[src/rtl/coin_disp.sv]
// Coin refund dispenser: greedy 1 Rs / 50 p / 25 p selection with a handshake per coin.
// Define COIN_STOCK_EN to add finite stock counters, restock_in and shortfall reporting.
module coin_disp #(
    parameter logic [3:0] STOCK25  = 4'd8,
    parameter logic [3:0] STOCK50  = 4'd8,
    parameter logic [3:0] STOCK100 = 4'd8
) (
    input  logic       clock,
    input  logic       reset,
    input  logic       start_in,
    input  logic [3:0] amount_in,
    input  logic       coin_ack_in,
    input  logic       restock_in,
    output logic [1:0] coin_out,
    output logic       coin_valid_out,
    output logic       busy_out,
    output logic       done_out,
    output logic       error_out,
    output logic [3:0] remaining_out
);

    localparam logic [1:0] IDLE    = 2'd0;
    localparam logic [1:0] SELECT  = 2'd1;
    localparam logic [1:0] PRESENT = 2'd2;
    localparam logic [1:0] FINISH  = 2'd3;

    localparam logic [1:0] COIN25  = 2'b00;
    localparam logic [1:0] COIN50  = 2'b01;
    localparam logic [1:0] COIN100 = 2'b10;
    localparam logic [1:0] NO_COIN = 2'b11;

    logic [1:0] state_reg, state_next;
    logic [3:0] remaining_reg, remaining_next;
    logic [1:0] coin_reg, coin_next;
    logic       error_reg, error_next;
    logic [2:0] stock_avail;
    logic       ack_take;

    assign ack_take = (state_reg == PRESENT) && coin_ack_in;

    function automatic logic [3:0] coin_value(input logic [1:0] code);
        case (code)
            COIN100: coin_value = 4'd4;
            COIN50:  coin_value = 4'd2;
            default: coin_value = 4'd1;
        endcase
    endfunction

`ifdef COIN_STOCK_EN
    // One counter per coin kind, indexed by coin code; an acknowledge beats a restock.
    genvar gi;
    generate
        for (gi = 0; gi < 3; gi++) begin : g_stock
            localparam logic [3:0] INIT = (gi == 0) ? STOCK25 :
                                          (gi == 1) ? STOCK50 : STOCK100;
            logic [3:0] count_reg;

            always_ff @(posedge clock or negedge reset) begin
                if (!reset) begin
                    count_reg <= INIT;
                end else if (ack_take && (coin_reg == 2'(gi))) begin
                    if (count_reg != 4'd0)
                        count_reg <= count_reg - 4'd1;
                end else if ((state_reg == IDLE) && restock_in) begin
                    count_reg <= INIT;
                end
            end

            assign stock_avail[gi] = (count_reg != 4'd0);
        end
    endgenerate
`else
    logic unused_cfg;
    assign unused_cfg  = ^{restock_in, STOCK25, STOCK50, STOCK100};
    assign stock_avail = 3'b111;
`endif

    always_comb begin
        state_next     = state_reg;
        remaining_next = remaining_reg;
        coin_next      = coin_reg;
        error_next     = error_reg;
        case (state_reg)
            IDLE: begin
                if (start_in) begin
                    error_next     = 1'b0;
                    remaining_next = amount_in;
                    state_next     = (amount_in != 4'd0) ? SELECT : FINISH;
                end
            end
            SELECT: begin
                if ((remaining_reg >= 4'd4) && stock_avail[2]) begin
                    coin_next  = COIN100;
                    state_next = PRESENT;
                end else if ((remaining_reg >= 4'd2) && stock_avail[1]) begin
                    coin_next  = COIN50;
                    state_next = PRESENT;
                end else if (stock_avail[0]) begin
                    coin_next  = COIN25;
                    state_next = PRESENT;
                end else begin
                    // Shortfall: remaining keeps the undispensed amount.
                    error_next = 1'b1;
                    state_next = FINISH;
                end
            end
            PRESENT: begin
                if (coin_ack_in) begin
                    remaining_next = remaining_reg - coin_value(coin_reg);
                    state_next     = (remaining_next == 4'd0) ? FINISH : SELECT;
                end
            end
            default: begin
                state_next = IDLE;
            end
        endcase
    end

    always_ff @(posedge clock or negedge reset) begin
        if (!reset) begin
            state_reg     <= IDLE;
            remaining_reg <= 4'd0;
            coin_reg      <= NO_COIN;
            error_reg     <= 1'b0;
        end else begin
            state_reg     <= state_next;
            remaining_reg <= remaining_next;
            coin_reg      <= coin_next;
            error_reg     <= error_next;
        end
    end

    // Outputs decode straight from registers so reset takes effect without a clock edge.
    assign coin_valid_out = (state_reg == PRESENT);
    assign coin_out       = (state_reg == PRESENT) ? coin_reg : NO_COIN;
    assign busy_out       = (state_reg != IDLE);
    assign done_out       = (state_reg == FINISH);
    assign error_out      = error_reg;
    assign remaining_out  = remaining_reg;

endmodule

[config.mk]
export PLATFORM = asap7
export DESIGN_NAME = coin_disp
export DESIGN_NICKNAME = d
export VERILOG_FILES = /design/src/rtl/coin_disp.sv
export SDC_FILE = /design/constraint.sdc
export NUM_CORES = 1
export LEC_CHECK = 0
export BUFFER_PORTS_ARGS = -buffer_cell BUFx2_ASAP7_75t_R
export CAP_MARGIN = 40
export CORE_MARGIN = 1.5
export CORE_UTILIZATION = 40
export CORNER = TC
export CTS_BUF_LIST = BUFx8_ASAP7_75t_R
export DETAILED_ROUTE_END_ITERATION = 8
export PLACE_DENSITY = 0.66
export RECOVER_POWER = 25
export SETUP_SLACK_MARGIN = 5.0
export SYNTH_ARGS = -nofsm -noshare
export SYNTH_HDL_FRONTEND = slang
export SYNTH_SLANG_ARGS = --single-unit
[constraint.sdc]
# times in ps, capacitances in fF
create_clock -name clock -period 270 [get_ports clock]
set_clock_uncertainty 5 [all_clocks]
set_input_delay 13.5 -clock clock [delete_from_list [all_inputs] [get_ports clock]]
set_output_delay 13.5 -clock clock [all_outputs]
set_load 1 [all_outputs]
==> results.sh, run 1 <==
export IMPL_r2r_start="coin_reg[0]"
export IMPL_drc=0
export IMPL_internal_power_mw=0.206
export IMPL_holdPathStages=3
export IMPL_power_frac_clock_pct=14.6
export IMPL_grt_pass1_wl_um=372
export IMPL_m2_length_um=79
export IMPL_cts_tree="done"
export IMPL_final_max_slew_violation_count=0
export IMPL_final_hold_violation_count=0
export IMPL_place_congestion=0.529
export IMPL_ys_types=31
export IMPL_cts_buffer_depth=2
export IMPL_path_max_fanout=3
export IMPL_worst_slew_pin_slew_ps=85.7
export IMPL_dp_cells=135
export IMPL_hold_end="state_reg[1]"
export IMPL_cts_sink_count=8
export IMPL_setup_violations=0
export IMPL_p_sw_mw=0.139
export IMPL_cts_buffers=3
export IMPL_rsz0062_at_grt="yes"
export IMPL_die_y_um=7.87
export IMPL_drtIter0Drc=21
export IMPL_drive_gt1_share_pct=49.5
export IMPL_start_util_pct=43.0
export IMPL_synth_seq_area_share_pct=32.0
export IMPL_dr_wl_m3_um=106
export IMPL_io_pins=19
export IMPL_seqPwrFrac_pct=23.7
export IMPL_setup_tns_final_ps=0
export IMPL_cts_clk_slew_worst_paths_ps=10
export IMPL_worstPathRequired_ps=301
export IMPL_worstSetupEndpointType="flip-flop"
export IMPL_row_count=17
export IMPL_r2r_slack_ps=8
export IMPL_grt_pass1_vias=832
export IMPL_worstHoldStart="coin_ack_in"
export IMPL_hold_path_class="in2reg"
export IMPL_fin_crit_ps=262
export IMPL_stdcell_count=143
export IMPL_final_core_util_pct=60.1
export IMPL_status="finished clean"
export IMPL_timing_rr_end="remaining_out[2]"
export IMPL_insertion_delay_ps=41
export IMPL_seqCellArea_um2=3.03
export IMPL_p_per_area_mw_per_mm2=26000
export IMPL_wirelength_um=218
export IMPL_dr_wl_m4_um=18
export IMPL_avgViaCountPerCell=5.72
export IMPL_power_leakage_nw=9.79
export IMPL_fin_nets=121
export IMPL_synth_seq_cells=8
export IMPL_pwr_share_comb_pct=61.7
export IMPL_dieArea_um2=62.0
export IMPL_cts_resized_gates=0
export IMPL_yosysWarnings=1
export IMPL_avgSynthCellArea_um2=0.130
export IMPL_place_hpwl_um=180
export IMPL_via_count=818
export IMPL_largest_reg_flops=4
export IMPL_setup_worst_path_class="reg2reg"
export IMPL_grt_max_degree=9
export IMPL_core_area_um2=22.1
export IMPL_syn_cell_area_um2=9.49
export IMPL_cts_root_buf="BUFx8"
export IMPL_detail_route_wl_per_cell_um=1.52
export IMPL_relSlewSlack_pct=73.2
export IMPL_drt_first_pass_iters=2
export IMPL_cp_arrival_ps=293
export IMPL_htreeDepth=1
export IMPL_routed_top_layer="M5"
export IMPL_syn_to_final_growth_pct=39.6
export IMPL_fmax_mhz=3820
export IMPL_gr_total_overflow=0
export IMPL_drv_cap=0
export IMPL_cp_start_kind="flip-flop"
export IMPL_multi_input_area_um2=5.47
export IMPL_dieWidth_um=7.87
export IMPL_grt_util_all_layers_pct=4.76
export IMPL_num_antenna_cells=0
export IMPL_io_buffers=16
export IMPL_peakVddDrop_mv=7.80
export IMPL_switching_share_pct=40.2
export IMPL_period_share_pct=96.9
export IMPL_final_antenna_net_count=0
export IMPL_fillers=141
export IMPL_netlist_instances=73
export IMPL_reg2regPathDepth=6
## critical path, cell delays in order, from the launching register on
cell,delay (ps)
DFFASRHQNx1,64
XNOR2x2,44
AND2x4,21
FAx1,22
XNOR2x2,45
AO22x1,26
AO32x1,29
## cells by family after synthesis
family,Yosys count,synth area share [%]
buf+inv,15,10.1
flops,8,32.0
xor+xnor,2,3.38
fa+ha+maj,1,2.15
simple gates,25,27.3
other cells,2,0.922
compound gates,20,24.1
## layout make-up
class,count,area share [%]
tie,9,2.97
timing repair buffer,29,16.9
inverter,12,4.51
multi-input combinational,48,41.3
tap,34,7.48
clock buffer,3,3.96
sequential,8,22.9
## synthesized netlist by cell type
| library cell | number | area share (%) |
|---|---|---|
| INVx1 | 9 | 4.1 |
| DFFASRHQNx1 | 8 | 32 |
| AND2x2 | 5 | 4.6 |
| OA21x2 | 5 | 5.4 |
| AND4x1 | 4 | 4.3 |
| AO21x1 | 3 | 2.8 |
| NAND2x1 | 3 | 2.8 |
| AND3x1 | 2 | 1.8 |
| AO221x1 | 2 | 3.1 |
| AOI21x1 | 2 | 2.5 |
| BUFx6f | 2 | 3.1 |
| INVx2 | 2 | 1.2 |
| NAND2x2 | 2 | 3.1 |
| NAND3x1 | 2 | 3.4 |
| NOR2x1 | 2 | 1.8 |
| OA211x2 | 2 | 2.5 |
| OR3x1 | 2 | 1.8 |
| OR4x1 | 2 | 2.2 |
| XNOR2x2 | 2 | 3.4 |
| AND2x4 | 1 | 1.5 |
| AO21x2 | 1 | 1.1 |
| AO22x1 | 1 | 1.4 |
| AO32x1 | 1 | 1.2 |
| BUFx2 | 1 | 0.77 |
| FAx1 | 1 | 2.2 |
| INVx4 | 1 | 0.92 |
| OA22x2 | 1 | 1.5 |
| OAI21x1 | 1 | 1.2 |
| OAI22x1 | 1 | 1.5 |
| TIEHIx1 | 1 | 0.46 |
| TIELOx1 | 1 | 0.46 |
## per-layer routing
layer / GRT usage (%) / up-vias
M4: 0.895 / 15
M3: 9.53 / 52
M1: - / 312
M6: 0 / 0
M2: 10.3 / 439
M5: 2.45 / 0
M7: 0 / -
## cell usage in the layout (no fill, tap or decap)
| cell | count |
|---|---|
| AND2x2 | 4 |
| AND2x4 | 2 |
| AND3x1 | 2 |
| AND4x1 | 4 |
| AO21x1 | 3 |
| AO21x2 | 1 |
| AO221x1 | 2 |
| AO22x1 | 1 |
| AO32x1 | 1 |
| AOI21x1 | 2 |
| BUFx2 | 20 |
| BUFx3 | 9 |
| BUFx8 | 3 |
| DFFASRHQNx1 | 8 |
| FAx1 | 1 |
| INVx1 | 9 |
| INVx2 | 2 |
| INVx4 | 1 |
| NAND2x1 | 3 |
| NAND2x2 | 2 |
| NAND3x1 | 2 |
| NOR2x1 | 2 |
| OA211x2 | 2 |
| OA21x2 | 5 |
| OA22x2 | 1 |
| OAI21x1 | 1 |
| OAI22x1 | 1 |
| OR3x1 | 2 |
| OR4x1 | 2 |
| TIEHIx1 | 8 |
| TIELOx1 | 1 |
| XNOR2x2 | 2 |
## power groups by stage
stage / logic (mW) / registers (mW) / clock network (mW)
floorplan: 0.162 / 0.0768 / 0
global placement: 0.207 / 0.0820 / 0
detailed placement: 0.208 / 0.0825 / 0
CTS: 0.214 / 0.0815 / 0.0509
global route: 0.223 / 0.0831 / 0.0525
finish: 0.212 / 0.0815 / 0.0504
## per-stage QoR
stage                     setup slack, ps  hold slack [ps]  area (um2)  total power [mW]
after CTS                            7.62            0.144        13.3             0.346
after detailed placement             4.39             10.2        12.3             0.291
after global placement               7.15             10.6        12.3             0.289
after floorplan                      2.05            -18.2        9.86             0.239
final                                8.30            0.535        13.3             0.344
after global routing                 3.49             1.83        13.3             0.358
## how the worst max path moves through the flow
stage	start	to
3_3_place_gp	coin_reg[0]	remaining_out[2]
6_report	coin_reg[0]	remaining_out[2]
3_5_place_dp	coin_reg[0]	remaining_out[2]
2_1_floorplan	coin_reg[1]	remaining_out[2]
5_1_grt	coin_reg[0]	remaining_out[2]
4_1_cts	coin_reg[0]	remaining_out[2]
## timing repair
item / CTS / global route
pin swaps: 0 / 3
hold buffers: 4 / 0
hold endpoints to repair: 9 / 0
setup buffers: 1 / 0
endpoints found under the setup margin: 1 / 1
No activity file was read; power rests on OpenSTA's default activity.
==> run 2, diff against run 1 <==
ABC_AREA = 1   (was not set)
PLACE_DENSITY = 0.65   (was 0.66)
==> run 2 against run 1 <==
Against the previous run: first-iteration DRC count is 71% lower; critical path depth is 3 higher; clock power hardly changed; clock-buffer cell count stayed put; area after synthesis is 17% higher; global-route usage is 0.33 points lower; sequential power is 2% higher; setup slack better by 7.4 ps; maximum frequency is 2.9% higher; critical path type unchanged; highest routed layer unchanged.
==> results.sh, run 2 <==
export IMPL_status="finished clean"
export IMPL_cpPeakStageDelay_ps=69
export IMPL_hold_end="state_reg[1]"
export IMPL_synth_seq_area_share_pct=27.4
export IMPL_final_common_cell="BUFx2"
export IMPL_final_antenna_net_count=0
export IMPL_cts_sink_count=8
export IMPL_cts_buffer_depth=2
export IMPL_insertion_delay_ps=42
export IMPL_dp_cells=151
export IMPL_row_count=19
export IMPL_io_pins=19
export IMPL_num_antenna_cells=0
export IMPL_cts_resized_gates=0
export IMPL_drc=0
export IMPL_drtIter0Drc=6
export IMPL_cts_clk_slew_worst_paths_ps=10
export IMPL_ys_types=29
export IMPL_crit_chain="BUFx6f, INVx2, NAND3x1, NAND2x1, OAI21x1, NAND3x1, NAND2x1, OAI21x1, AND2x2"
export IMPL_path_max_fanout=8
export IMPL_worstSetupEndpointType="flip-flop"
export IMPL_fin_crit_ps=254
export IMPL_fin_nets=136
export IMPL_synth_most_common_cell="NAND2x1"
export IMPL_io_buffers=16
export IMPL_htreeDepth=1
export IMPL_drv_cap=0
export IMPL_grt_util_all_layers_pct=4.43
export IMPL_cts_root_buf="BUFx8"
export IMPL_cts_buffers=3
export IMPL_syn_cell_area_um2=11.1
export IMPL_drt_first_pass_iters=2
export IMPL_worstPathRequired_ps=290
export IMPL_grt_pass1_wl_um=389
export IMPL_syn_to_final_growth_pct=36.2
export IMPL_die_y_um=8.26
export IMPL_place_congestion=0.496
export IMPL_final_max_slew_violation_count=0
export IMPL_avgViaCountPerCell=5.23
export IMPL_avgSynthCellArea_um2=0.127
export IMPL_rsz0062_at_grt="no"
export IMPL_synth_top_area_share_pct=27.4
export IMPL_drive_gt1_share_pct=44.4
export IMPL_critPathBufInv=2
export IMPL_fmax_mhz=3930
export IMPL_gr_total_overflow=0
export IMPL_r2r_slack_ps=16
export IMPL_detail_route_wl_per_cell_um=1.36
export IMPL_async_flop_share_pct=100
export IMPL_period_share_pct=94.2
export IMPL_synth_top_flop_cell="DFFASRHQNx1"
export IMPL_dieArea_um2=68.3
export IMPL_p_per_area_mw_per_mm2=29800
export IMPL_slowest_stage="DFFASRHQNx1"
export IMPL_cp_arrival_ps=274
export IMPL_stdcell_count=162
export IMPL_wirelength_um=221
export IMPL_setup_tns_final_ps=0
export IMPL_peakVddDrop_mv=10.0
export IMPL_r2r_start="coin_reg[0]"
export IMPL_worst_slew_pin_slew_ps=61.7
export IMPL_cp_start_kind="flip-flop"
export IMPL_cts_tree="done"
export IMPL_largest_reg_flops=4
export IMPL_synthTopCellsByArea="DFFASRHQNx1 (27%), OAI21x1 (8.4%), NAND2x1 (7.9%), AOI21x1 (6.3%), NOR2x1 (4.7%)"
export IMPL_place_hpwl_um=189
export IMPL_worstHoldStart="coin_ack_in"
export IMPL_fin_total_pwr_mw=0.449
export IMPL_cp_top_family="simple AND/OR/NAND/NOR gates"
export IMPL_holdPathStages=5
export IMPL_reg2regPathDepth=9
export IMPL_core_area_um2=26.9
export IMPL_final_hold_violation_count=0
export IMPL_grt_pass1_vias=894
export IMPL_grt_max_degree=9
export IMPL_dieWidth_um=8.26
export IMPL_final_core_util_pct=56.2
export IMPL_timing_rr_end="remaining_out[3]"
export IMPL_hold_path_class="in2reg"
export IMPL_mostFrequentLayoutCells="BUFx2 (21), NAND2x1 (10), OAI21x1 (8), DFFASRHQNx1 (8), TIEHIx1 (8)"
export IMPL_start_util_pct=41.2
export IMPL_via_count=847
export IMPL_netlist_instances=87
export IMPL_setup_worst_path_class="reg2reg"
export IMPL_yosysWarnings=1
export IMPL_setup_violations=0
export IMPL_synth_seq_cells=8
export IMPL_synth_commonest_cells="NAND2x1 (10), DFFASRHQNx1 (8), OAI21x1 (8)"
export IMPL_power_leakage_nw=11.0
export IMPL_relSlewSlack_pct=80.7
export IMPL_yosysTopAreaCell="DFFASRHQNx1"
-- run 2: worst max path at each step --
| stage | depth (start not counted) | start | endpoint |
|---|---|---|---|
| finish | 9 | coin_reg[0] | remaining_out[3] |
| global route | 9 | coin_reg[0] | remaining_out[3] |
| CTS | 7 | coin_reg[1] | remaining_out[1] |
| detailed placement | 8 | coin_reg[1] | state_reg[1] |
| global placement | 8 | coin_reg[1] | state_reg[1] |
| floorplan | 7 | coin_reg[1] | remaining_out[1] |
-- run 2: stage by stage --
step | instance area [um2] | hold slack (ps) | worst slack [ps]
floorplan | 11.4 | -18.2 | 15.3
global placement | 13.9 | 9.93 | 14.5
detailed placement | 13.9 | 9.58 | 11.8
CTS | 14.8 | 6.19 | 12.2
global route | 15.1 | 8.17 | 8.12
finish | 15.1 | 5.87 | 15.7
-- run 2: worst min-delay path: stages --
cell,delay (ps)
BUFx2,13
INVx1,6
AND3x1,16
INVx1,9
OAI21x1,8
-- run 2: layer usage --
metal | global-route usage, % | share of wire, % | routed length, um | vias to the layer above
M6 | 0 | 0 | 0 | 0
M7 | 0 | 0 | 0 | -
M3 | 9.01 | 51 | 113 | 47
M2 | 8.44 | 33 | 73 | 447
M4 | 2.12 | 9.0 | 20 | 15
M1 | - | - | - | 338
M5 | 2.03 | 6.3 | 14 | 0
-- run 2: final cells by class --
cell class / count / area (um2)
Clock buffer: 3 / 0.525
Timing Repair Buffer: 31 / 2.58
Inverter: 14 / 0.787
Fill cell: 161 / 11.8
Tap cell: 38 / 1.11
Tie cell: 9 / 0.394
Multi-Input combinational cell: 59 / 6.66
Sequential cell: 8 / 3.03
-- run 2: power breakdown --
group / leakage [nW] / switching, mW / internal [mW]
combinational: 8.93 / 0.170 / 0.145
sequential: 1.39 / 0.0224 / 0.0609
clock: 0.716 / 0.0129 / 0.0375
-- run 2: cells by family (layout without fill, tap and decap cells) --
family	count (synthesis)	in the layout	synth area share (%)
DFF	8	8	27.4
and+or+nand+nor	31	31	28.8
other	2	9	0.789
AOI/OAI and AO/OA	23	23	23.6
buffers and inverters	18	48	11.7
xor gates and xnor gates	4	4	5.92
adders and majority gates	1	1	1.84
-- run 2: repair_timing --
item,in CTS,in global routing
setup buffers,0,3
hold buffers,5,0
endpoints found under the hold margin,9,0
setup endpoints to repair,0,1
==> run 3, diff against run 2 <==
CORE_UTILIZATION = 47   (was 40)
PLACE_DENSITY = 0.74   (was 0.65)
==> run 3 against run 2 <==
Against the previous run: utilization is 10 points higher; die area is 9.6% lower; register-to-register slack worse by 5 ps; critical endpoint is now remaining_out[1]; largest cell class unchanged; largest power group unchanged; highest routed layer unchanged.
==> results.sh, run 3 (same netlist as run 2, synthesis figures left out) <==
export IMPL_status="finished clean"
export IMPL_drc=0
export IMPL_final_common_cell="BUFx2"
export IMPL_fin_area_um2=14.7
export IMPL_drv_cap=0
export IMPL_die_y_um=7.86
export IMPL_cp_arrival_ps=279
export IMPL_gr_total_overflow=0
export IMPL_mostFrequentLayoutCells="BUFx2 (21), NAND2x1 (10), OAI21x1 (8), DFFASRHQNx1 (8), TIEHIx1 (8)"
export IMPL_fin_nets=133
export IMPL_grt_pass1_wl_um=383
export IMPL_dp_cells=147
export IMPL_worstSetupEndpointType="flip-flop"
export IMPL_avgViaCountPerCell=5.63
export IMPL_num_antenna_cells=0
export IMPL_hold_ws_ps=7.83
export IMPL_routed_top_layer="M5"
export IMPL_io_pins=19
export IMPL_final_antenna_net_count=0
export IMPL_hold_path_class="in2reg"
export IMPL_p_per_area_mw_per_mm2=30200
export IMPL_crit_top_cell="AO21x1"
export IMPL_worstPathRequired_ps=289
export IMPL_m2_length_um=79
export IMPL_htreeDepth=1
export IMPL_setup_violations=0
export IMPL_stdcell_count=155
export IMPL_drtIter0Drc=21
export IMPL_drt_first_pass_iters=2
export IMPL_grt_pass1_vias=858
export IMPL_critPathBufInv=2
export IMPL_final_hold_violation_count=0
export IMPL_cts_clk_slew_worst_paths_ps=11
export IMPL_place_congestion=0.516
export IMPL_row_count=17
export IMPL_fin_crit_ps=260
export IMPL_io_buffers=16
export IMPL_setup_worst_path_class="reg2reg"
export IMPL_path_max_fanout=8
export IMPL_rsz0062_at_grt="no"
export IMPL_cp_top_family="flip-flops"
export IMPL_cts_root_buf="BUFx8"
export IMPL_placed_area_um2=13.8
export IMPL_grt_util_all_layers_pct=4.96
export IMPL_cpPeakStageDelay_ps=68
export IMPL_cts_buffers=3
export IMPL_crit_chain="BUFx6f, INVx4, NOR2x1, FAx1, AND3x1, AO21x1, AO21x1"
export IMPL_dieArea_um2=61.7
export IMPL_worst_slew_pin_slew_ps=61.1
export IMPL_power_leakage_nw=10.5
export IMPL_period_share_pct=96.2
export IMPL_fmax_mhz=3850
export IMPL_cp_startpoint="coin_reg[1]"
export IMPL_via_count=872
export IMPL_start_util_pct=50.2
export IMPL_worstHoldStart="coin_ack_in"
export IMPL_core_area_um2=22.1
export IMPL_dr_wl_m4_um=24
export IMPL_cts_tree="done"
export IMPL_cts_sink_count=8
export IMPL_dieWidth_um=7.86
export IMPL_syn_to_final_growth_pct=32.2
export IMPL_grt_max_degree=9
export IMPL_insertion_delay_ps=42
export IMPL_place_hpwl_um=184
export IMPL_peakVddDrop_mv=9.01
export IMPL_final_max_slew_violation_count=0
export IMPL_dr_wl_m3_um=107
export IMPL_slowest_stage="DFFASRHQNx1"
export IMPL_cp_start_kind="flip-flop"
export IMPL_setup_tns_final_ps=0
export IMPL_largest_reg_flops=4
export IMPL_cts_buffer_depth=2
export IMPL_wirelength_um=226
export IMPL_detail_route_wl_per_cell_um=1.46
export IMPL_r2r_start="coin_reg[1]"
export IMPL_drive_gt1_share_pct=43.0
export IMPL_relSlewSlack_pct=80.9
## run 3: cell count changes in the layout (fill, tap and decap cells not counted), sizes merged
cell / previous run / this run
BUF: 34 / 31
## run 3: final timing paths
path / endpoint / slack [ps] / cells past startpoint
worst max-delay path: remaining_out[1] / 10 / 7
worst min-delay path: state_reg[1] / 8 / 5
worst max register to register: remaining_out[1] / 10 / 7
worst min register to register: coin_reg[0] / 80 / 2
max in group asynchronous: coin_reg[0] / 218 / 4
min in group asynchronous: remaining_out[3] / 13 / 4
## run 3: what timing repair did
item,4_1_cts,5_1_grt
resized for setup,0,0
endpoints found under the hold margin,9,0
setup buffers,0,0
hold buffers,5,0
## run 3: power by group
part / total (mW) / leakage [nW] / internal (mW) / switching, mW
clock network: 0.0508 / 0.716 / 0.0375 / 0.0133
logic: 0.308 / 8.40 / 0.138 / 0.170
registers: 0.0835 / 1.39 / 0.0609 / 0.0226
## run 3: layer usage
| layer | global-route usage, % | up-vias |
|---|---|---|
| M1 | - | 332 |
| M2 | 10.5 | 472 |
| M3 | 9.58 | 52 |
| M4 | 2.27 | 16 |
| M5 | 1.96 | 0 |
| M6 | 0 | 0 |
| M7 | 0 | - |
## run 3: worst register-to-register path: cells and delay by family (launching register included)
family | cells | stage delay [ps]
adders and majority gates | 1 | 43
and+or+nand+nor | 2 | 45
buffers and inverters | 2 | 47
DFF | 1 | 68
AOI/OAI and AO/OA | 2 | 34
## run 3: per-stage QoR
stage | setup slack, ps | total power [mW] | utilization [%]
3_5_place_dp | 14.3 | 0.390 | 62.4
5_1_grt | 5.72 | 0.461 | 66.4
4_1_cts | 13.2 | 0.444 | 66.4
6_report | 10.3 | 0.442 | 66.4
3_3_place_gp | 15.1 | 0.387 | 62.4
2_1_floorplan | 15.3 | 0.335 | -
## run 3: area by class of cell
cell class                 count  area, um2
fill                         132       7.41
multi-input combinational     59       6.66
tie                            9      0.394
tap                           34      0.991
inverter                      14      0.787
sequential                     8       3.03
timing repair buffer          28       2.26
clock buffer                   3      0.525
